--- src/rtl/dmem_pkg.sv ---
// Shared types and helpers for the banked data memory.
package dmem_pkg;

  typedef enum logic [0:0] {
    CLEAR = 1'b0,
    READY = 1'b1
  } state_e;

  localparam logic [31:0] DMEM_DEFAULT_BASE = 32'd1024;

  // Number of byte lanes in one memory word.
  function automatic int unsigned bytes_per_word(input int unsigned data_w);
    return data_w / 8;
  endfunction

endpackage

--- src/rtl/dmem_addr_decode.sv ---
// Byte address to word index translation with range and alignment checking.
// Purely combinational.
module dmem_addr_decode
  import dmem_pkg::*;
#(
  parameter int unsigned DATA_W    = 32,
  parameter int unsigned DEPTH     = 64,
  parameter logic [31:0] BASE_ADDR = DMEM_DEFAULT_BASE,
  localparam int unsigned IDX_W    = $clog2(DEPTH)
) (
  input  logic [31:0]      addr,
  output logic [IDX_W-1:0] idx,
  output logic             err
);

  localparam int unsigned BPW      = bytes_per_word(DATA_W);
  localparam logic [31:0] Bpw32    = 32'(BPW);
  // Window size kept one bit wider so a window filling the full 4 GiB still compares correctly.
  localparam logic [32:0] WinBytes = 33'(DEPTH * BPW);

  logic [31:0] off;

  // Offset from the window base; wraps for addresses below the base, caught by the first term.
  always_comb begin
    off = addr - BASE_ADDR;
    err = (addr < BASE_ADDR) | ({1'b0, off} >= WinBytes) | ((off % Bpw32) != 32'd0);
    idx = IDX_W'(off / Bpw32);
  end

endmodule

--- src/rtl/dmem_banked_param.sv ---
// Parametrised word-addressed data memory with valid/ready request port,
// registered 1-cycle response, error checking and a clear sweep after reset.
// Optional macro DMEM_BYTE_WRITE_EN enables per-byte write masking via req_be.
module dmem_banked_param
  import dmem_pkg::*;
#(
  parameter int unsigned DATA_W    = 32,
  parameter int unsigned DEPTH     = 64,
  parameter logic [31:0] BASE_ADDR = DMEM_DEFAULT_BASE,
  localparam int unsigned IDX_W    = $clog2(DEPTH),
  localparam int unsigned BE_W     = DATA_W / 8
) (
  input  logic              clk,
  input  logic              rst,
  input  logic              req_valid,
  output logic              req_ready,
  input  logic              req_we,
  input  logic [31:0]       req_addr,
  input  logic [DATA_W-1:0] req_wdata,
  input  logic [BE_W-1:0]   req_be,
  output logic              rsp_valid,
  output logic [DATA_W-1:0] rsp_rdata,
  output logic              rsp_err,
  output logic              init_busy
);

  state_e            state_q, state_d;
  logic [IDX_W-1:0]  ptr_q, ptr_d;
  logic [DATA_W-1:0] mem [DEPTH];

  logic              rsp_valid_q, rsp_err_q;
  logic [DATA_W-1:0] rsp_rdata_q;

  logic [IDX_W-1:0]  dec_idx;
  logic              dec_err;
  logic              accept;

  logic              wr_en;
  logic [IDX_W-1:0]  wr_idx;
  logic [DATA_W-1:0] wr_data;
  logic [BE_W-1:0]   wr_mask;

`ifndef DMEM_BYTE_WRITE_EN
  logic unused_be;
  assign unused_be = ^req_be;
`endif

  dmem_addr_decode #(
    .DATA_W    (DATA_W),
    .DEPTH     (DEPTH),
    .BASE_ADDR (BASE_ADDR)
  ) u_decode (
    .addr (req_addr),
    .idx  (dec_idx),
    .err  (dec_err)
  );

  // Ready and busy are pure decodes of the registered state.
  assign req_ready = (state_q == READY);
  assign init_busy = (state_q == CLEAR);
  assign accept    = req_valid && req_ready;

  // State and clear-pointer registers.
  always_ff @(posedge clk) begin
    if (rst) begin
      state_q <= CLEAR;
      ptr_q   <= '0;
    end else begin
      state_q <= state_d;
      ptr_q   <= ptr_d;
    end
  end

  // Sweep sequencing: one word per cycle, leave CLEAR after the last word.
  always_comb begin
    state_d = state_q;
    ptr_d   = ptr_q;
    unique case (state_q)
      CLEAR: begin
        ptr_d = ptr_q + IDX_W'(1);
        if (ptr_q == IDX_W'(DEPTH - 1)) begin
          state_d = READY;
        end
      end
      READY: ;
    endcase
  end

  // Single write port shared by the clear sweep and accepted, error-free writes.
  always_comb begin
    wr_en   = 1'b0;
    wr_idx  = dec_idx;
    wr_data = req_wdata;
    wr_mask = '1;
    if (state_q == CLEAR) begin
      wr_en   = 1'b1;
      wr_idx  = ptr_q;
      wr_data = '0;
    end else if (accept && req_we && !dec_err) begin
      wr_en = 1'b1;
`ifdef DMEM_BYTE_WRITE_EN
      wr_mask = req_be;
`endif
    end
  end

  // Storage array; no reset, contents are initialised by the sweep.
  always_ff @(posedge clk) begin
    if (wr_en && !rst) begin
      for (int k = 0; k < BE_W; k++) begin
        if (wr_mask[k]) begin
          mem[wr_idx][8*k +: 8] <= wr_data[8*k +: 8];
        end
      end
    end
  end

  // Response register: one strobe per accepted request, data only for good reads.
  always_ff @(posedge clk) begin
    if (rst) begin
      rsp_valid_q <= 1'b0;
      rsp_err_q   <= 1'b0;
      rsp_rdata_q <= '0;
    end else begin
      rsp_valid_q <= accept;
      rsp_err_q   <= accept && dec_err;
      rsp_rdata_q <= (accept && !req_we && !dec_err) ? mem[dec_idx] : '0;
    end
  end

  assign rsp_valid = rsp_valid_q;
  assign rsp_err   = rsp_err_q;
  assign rsp_rdata = rsp_rdata_q;

endmodule

--- config.mk ---
export PLATFORM = ihp-sg13g2
export DESIGN_NAME = dmem_banked_param
export DESIGN_NICKNAME = d
export VERILOG_FILES = /design/src/rtl/dmem_pkg.sv /design/src/rtl/dmem_addr_decode.sv /design/src/rtl/dmem_banked_param.sv
export SDC_FILE = /design/constraint.sdc
export NUM_CORES = 2
export LEC_CHECK = 0
export BUFFER_PORTS_ARGS = -buffer_cell sg13g2_buf_2
export CAP_MARGIN = 25
export CORE_AREA = 18 18 776 968
export CTS_BUF_LIST = sg13g2_buf_8
export CTS_CLUSTER_SIZE = 5
export DETAILED_ROUTE_END_ITERATION = 8
export DIE_AREA = 0 0 794 986
export GPL_TIMING_DRIVEN = 0
export PLACE_DENSITY = 0.41
export SLEW_MARGIN = 30
export SYNTH_ARGS = -nofsm -noshare
export SYNTH_HDL_FRONTEND = slang
export SYNTH_HIERARCHICAL = 1
export SYNTH_SLANG_ARGS = --single-unit
--- constraint.sdc ---
create_clock -name clk -period 1.8 [get_ports clk]
set_input_delay 0.36 -clock clk [delete_from_list [all_inputs] [get_ports clk]]
set_output_delay 0.36 -clock clk [all_outputs]
set_load 0.01 [all_outputs]
Word level (Yosys, flattened, before mapping)

Memory sizes are Yosys's and may differ from the RTL's. A register that Yosys moved wholly into a read port is not among the register bits.
Cells that the tools add are included.

Bitwise logic cells: 4
$mul: 0
Reductions and logical operators: 12
Shift-type cells: 0
Magnitude comparators: 2
Divide/modulo/power cells: 0
Eq/ne operators: 1
Mux-type cells: 8
Add/subtract/negate cells: 2

Operator list:

| operator                                                                             | number |
|---|---|
| 32-bit by 9-bit greater-or-equal comparator with 1-bit output, second input constant | 1 |
| 32-bit by 11-bit < comparator with 1-bit output, second input constant               | 1 |
| 32-bit 2-to-1 mux                                                                    | 1 |
| 32-bit nonzero test                                                                  | 1 |
| 32-bit by 11-bit subtractor with 32-bit output, second input constant                | 1 |
| 1-bit logical AND                                                                    | 7 |
| 6-bit by 1-bit adder with 6-bit output, second input constant                        | 1 |
| 6-bit == test, second input constant                                                 | 1 |
| 1-bit 2-to-1 mux                                                                     | 6 |
| 6-bit 2-to-1 mux                                                                     | 1 |
| 1-bit zero test                                                                      | 3 |
| 1-bit inverter                                                                       | 2 |
| 1-bit bitwise OR                                                                     | 2 |
| 2-bit OR reduction                                                                   | 1 |

Register bits: 9
ROM bits: 0
RAM bits: 2048
Output and inout port bits: 36
Input port bits: 72
Memories: 1
Bits in latches: 0

Memory list:

| memory | depth | bits a word | rd ports | clocked after memory_dff | write ports | RTL line                | RTL |
|---|---|---|---|---|---|---|---|
| mem    | 64    | 32          | 1        | 1                        | 1           | dmem_banked_param.sv:29 | `logic [DATA_W-1:0] mem [DEPTH];` |

Depth between registers and ports, before layout

Depth in word-level cells: 11
Gate-level depth with buffers: 13

Modules after synthesis

Netlist, hierarchy kept.

By module, submodules not included:

| module            | cells each | times used | seq. area each (µm²) | area an instance (µm²) |
|---|---|---|---|---|
| dmem_banked_param | 8447       | 1          | 102337.6             | 178598.7 |
| dmem_addr_decode  | 18         | 1          | 0.0                  | 205.0 |

Worst setup path after synthesis

No wires, ideal clock.

Path type: input-to-reg
Start: in req_addr[29]
End: mem mem[63][31]
Arrival time: 1785 ps
Slack: -115 ps
Stages: 12
Path buffers: 4
Path through: or4_1 > nor4_2 > nand4_1 > nand3b_1 > a221oi_1 > buf_2 > and2_2 > buf_8 > nand3_1 > buf_8 > buf_16 > o21ai_1

Word-level cells in the longest chain between the ends: 11

RTL lines:

| what                                                          | RTL line                 | RTL |
|---|---|---|
| start: declaration                                            | dmem_banked_param.sv:18  | `input logic [31:0] req_addr,` |
| 32-bit by 11-bit subtractor with 32-bit output                | dmem_addr_decode.sv:25   | `off = addr - BASE_ADDR;` |
| 32-bit by 9-bit greater-or-equal comparator with 1-bit output | dmem_addr_decode.sv:26   | `err = (addr < BASE_ADDR) \| ({1'b0, off} >= WinBytes) \| ((off % Bpw32) != 32'd0);` |
| 1-bit bitwise OR (*) (2 in series)                            | dmem_addr_decode.sv:26   |  |
| net dec_err                                                   | dmem_banked_param.sv:35  | `logic dec_err;` |
| 1-bit zero test (*)                                           | dmem_banked_param.sv:99  | `end else if (accept && req_we && !dec_err) begin` |
| 1-bit logical AND (*)                                         | dmem_banked_param.sv:99  |  |
| 1-bit 2-to-1 mux (*)                                          | dmem_banked_param.sv:99  |  |
| 1-bit 2-to-1 mux (*)                                          | dmem_banked_param.sv:95  | `if (state_q == CLEAR) begin` |
| 1-bit logical AND (*)                                         | dmem_banked_param.sv:109 | `if (wr_en && !rst) begin` |
| 1-bit 2-to-1 mux (*)                                          | dmem_banked_param.sv:109 |  |
| 1-bit 2-to-1 mux (not written as such) (*)                    | dmem_banked_param.sv:112 | `mem[wr_idx][8*k +: 8] <= wr_data[8*k +: 8];` |
| end: declaration                                              | dmem_banked_param.sv:29  |  |

Mark *: on every way through the listed nets, which the timed path passes. The rest lies on a longest branch.

Final worst setup path

Start: in req_addr[3]
End: reg rsp_rdata_q[21], in the netlist rsp_rdata[21] (read register of mem)

Word-level cells in the longest chain between the ends: 8

RTL lines:

| what                                                          | RTL line                 | RTL |
|---|---|---|
| 32-bit by 11-bit subtractor with 32-bit output                | dmem_addr_decode.sv:25   |  |
| 32-bit by 9-bit greater-or-equal comparator with 1-bit output | dmem_addr_decode.sv:26   |  |
| 1-bit bitwise OR (2 in series)                                | dmem_addr_decode.sv:26   |  |
| 1-bit zero test                                               | dmem_banked_param.sv:127 | `rsp_rdata_q <= (accept && !req_we && !dec_err) ? mem[dec_idx] : '0;` |
| 1-bit logical AND                                             | dmem_banked_param.sv:127 |  |
| 1-bit inverter (no source line)                               | --                       |  |
| 2-bit OR reduction (no source line)                           | --                       |  |
| end: declaration                                              | dmem_banked_param.sv:32  | `logic [DATA_W-1:0] rsp_rdata_q;` |

Several ways; a longest one is shown, not always the timed one.
A chain may end at the register's enable or synchronous reset.

==> flow_summary.toml <==
[power_and_ir_drop]
seqPwrFrac = 0.594
ir_drop_mv = 22.2
combPwrFrac = 0.064
switching_share = 0.179
switching_power_uw = 19000
pwr-share-clk = 0.343
p_leak_uw = 31.7
pwr_density_cell_mw_per_mm2 = 441
internal_power_uw = 86800

[route]
avgRoutedWirePerCell_um = 68.9
firstDrtPassIters = 5
routed.top_layer = "Metal5"
wl_metal4_um = 96900
drtAntennaViolNets = 0
drt-metal2-wl_um = 394000
via_count = 87900
viasPerCell = 6.94
drc = 0
dr_wl_metal3_um = 371000
wl_um = 872000
drtIter0Drc = 11000

[place]
dp.final_hpwl_um = 709000
dp.cells = 11600
portBuffers = 96
place_congestion = 0.564

[floorplan]
io_pins = 108
fp.coreArea_mm2 = 0.719
start_util = 0.249
die_area_mm2 = 0.783
tap_cells = 0
rows = 251
die_w_um = 794
die_h_um = 986

[global_route]
grt_usage = 0.137
grt_pass1_wl_um = 1070000
grt_max_degree = 17
antenna_found_initial = 66
grt_remaining_overflow = 0
grt_pass1_vias = 80600

[synth]
synth_mux_area_frac = 0.122
mappedNetlistArea_mm2 = 0.179
synth.avg_cell_area_um2 = 21.1
post_synth_and_or_nand_nor_area_fraction = 0.106
yosysUniqueCellTypes = 38
yosys_warnings = 4
synth_seq_cells = 2089
synth.top_cell.area_share = 0.572
synth_most_common_cell = "nand2_1"
yosysSeqAreaShare = 0.572
synth_comb_area_leader = "multiplexers"
synth_ff_type = "dfrbpq_1"
ys_top_cells_by_count = "2155 x nand2_1, 2151 x o21ai_1, 2089 x dfrbpq_1"
synth-xor-area-share = 0.000406
netlist_instances = 8465
synth_compound_area_frac = 0.119
synthTopCellsByArea = "dfrbpq_1 57%, mux4_1 11%, o21ai_1 11%, nand2_1 8.7%, buf_8 3.4%"
yosysTopAreaCell = "dfrbpq_1"

[setup_path]
r2r-start = "mem[9][21]$_DFFE_PP_"
cp_data_required_time_ns = 2.14
endpoint_kind = "flop"
path_max_fanout = 8
r2r-end = "rsp_rdata[21]$_SDFF_PP0_"
crit_type = "input port to flop"
reg2regPathDepth = 6
worstPathArrival_ns = 2.97
slowest_delay_ns = 0.61
timing.critical_path.mode_cell = "buf_16"
startpoint_type = "input port"
reg2reg_slack_ns = -0.68
cp_cell_sequence = "buf_16 > buf_16 > buf_16 > buf_8 > buf_16 > buf_8 > buf_16 > buf_16 > buf_8 > buf_8 > buf_8 > o21ai_1 > a221oi_1 > a221oi_1"
critPathSlowestCell = "o21ai_1"

[finish]
num-nets-final = 12700
syn_to_final_growth_pct = 34.4
final_cells = 12700
drive_gt1_frac = 0.195
nFillCells = 45400

[clock_tree]
cts_tree = "built"
clock-sinks = 2089
clk_latency_ns = 0.66
clock_path_buffers = 4
ctsHtreeMaxLevel = 6
root_buffer = "buf_8"
clk_pin_slew_ns = 0.03
cts_made_buffers = 487

[timing]
relSlewSlack = 0.556
tightest_slew_ns = 1.11
finalWorstSetupSlack_ns = -0.830
hold_slack_ns = 0.149
grt_setup_unrepaired = "true"
drv_slew = 0
fmax_mhz = 380
finalCritPeriodShare = 1.46
period_minus_slack_ns = 2.63
finalHoldViolCount = 0
finalClockSkew_ns = 0.0342
drv_fanout = 6
setup_violations = 2046

[min_path]
min-delay-start = "req_wdata[4]"
hp-class = "input port to flop"
min_to = "mem[2][4]$_DFFE_PP_"
whs_path_depth = 5

[outcome]
violations = "fanout limit, setup timing"
status = "complete, but fails checks"

[job]
maxCapViolCount = 0
-- per-layer routing --
layer	vias up	global-route usage
Metal1	38200	-
Metal2	43800	0.310
Metal3	5503	0.215
Metal4	389	0.0338
Metal5	-	0.00313
-- state kept, by name, indices dropped and copies added, names as in the netlist --
register and count:
rsp_valid 1, mem 2048, rsp_err 1, ptr_q 6, rsp_rdata 32, req_ready 1
-- what timing repair did --
action | 4_1_cts | 5_1_grt
resized for setup | 975 | 1396
pin swaps | 84 | 213
hold buffers | 15 | 11
setup buffers | 125 | 390
hold endpoints to repair | 29 | 22
endpoints found under the setup margin | 2085 | 2080
-- cell families (layout without fill, tap and decap cells) --
family,after synthesis,after routing
AO/OA/AOI/OAI,2314,2314
flip-flops,2089,2089
other,1,2116
buffers and inverters,924,3014
AND/OR/NAND/NOR,2513,2513
multiplexers,619,619
XOR/XNOR,5,5
-- through the flow --
stage                      util  total power (µW)  TNS [ns]  worst slack (ns)  instance area (µm²)
after floorplan               -             66000    -15.52           -0.0852               194000
after global placement    0.271             68100  -3990.47             -2.76               195000
after detailed placement  0.284             68700  -5395.44             -4.43               204000
after CTS                 0.313            105000   -922.70            -0.958               225000
after global routing      0.334            107000   -672.19            -0.727               240000
final                     0.334            106000   -586.25            -0.830               240000
-- power groups by stage --
| stage | clock, µW | sequential (µW) | combinational (µW) |
|---|---|---|---|
| final | 36300 | 62800 | 6730 |
| after global routing | 37700 | 62800 | 6900 |
| after CTS | 35700 | 62800 | 6090 |
| after detailed placement | 0 | 63400 | 5270 |
| after global placement | 0 | 63400 | 4650 |
| after floorplan | 0 | 63400 | 2550 |
-- placed cells by master (no fill, tap or decap), types with 5 or more instances in the layout --
| cell | synthesis | routed |
|---|---|---|
| and2_1 | 54 | 46 |
| buf_4 | 302 | 314 |
| nand2_1 | 2155 | 1979 |
| buf_8 | 259 | 1098 |
| nor2_1 | 66 | 56 |
| nand3_1 | 51 | 51 |
| nor2b_2 | 1 | 5 |
| dlygate4sd3_1 | 0 | 26 |
| nand4_1 | 10 | 10 |
| antennanp | 0 | 27 |
| o21ai_1 | 2151 | 2151 |
| nor3_1 | 31 | 24 |
| a21oi_1 | 79 | 43 |
| dfrbpq_1 | 2089 | 2085 |
| mux4_1 | 533 | 533 |
| a21oi_2 | 0 | 36 |
| tiehi | 1 | 2089 |
| mux2_2 | 0 | 7 |
| nand2b_1 | 60 | 58 |
| mux2_1 | 86 | 79 |
| a21o_1 | 8 | 7 |
| a22oi_1 | 46 | 46 |
| buf_16 | 25 | 433 |
| nand2_2 | 26 | 202 |
| nor2_2 | 6 | 16 |
| nor3_2 | 0 | 7 |
| buf_1 | 220 | 816 |
| nand3b_1 | 5 | 5 |
| buf_2 | 108 | 316 |
| nor2b_1 | 20 | 16 |
| and2_2 | 1 | 9 |
| a221oi_1 | 30 | 30 |
| nor4_2 | 6 | 11 |
| inv_1 | 7 | 6 |
-- area by class of cell --
cell class | count | area (µm²) | area share
clock inverter | 1 | 5.44 | 0.0000227
antenna | 27 | 147 | 0.000612
buffer | 895 | 19400 | 0.0809
inverter | 10 | 88.9 | 0.000370
multi-input combinational | 5451 | 63200 | 0.263
clock buffer | 517 | 12200 | 0.0507
tie | 2089 | 15200 | 0.0631
timing repair buffer | 1591 | 27700 | 0.115
sequential | 2089 | 102000 | 0.426
-- worst max-delay path: cells and delay by family --
| family | cells | cell delay [ns] |
|---|---|---|
| AOI/OAI and AO/OA | 3 | 1.50 |
| buffers and inverters | 11 | 1.07 |
-- how the worst max path moves through the flow --
stage	startpoint	end	cells past startpoint
6_report	req_addr[3]	rsp_rdata[21]$_SDFF_PP0_	14
5_1_grt	req_addr[2]	rsp_rdata[22]$_SDFF_PP0_	14
4_1_cts	req_addr[4]	rsp_rdata[28]$_SDFF_PP0_	12
3_5_place_dp	req_addr[5]	rsp_rdata[28]$_SDFF_PP0_	13
3_3_place_gp	req_addr[17]	rsp_rdata[4]$_SDFF_PP0_	13
2_1_floorplan	req_addr[29]	mem[63][31]$_DFFE_PP_	12
Note: power is estimated with default switching activity, not from simulation.
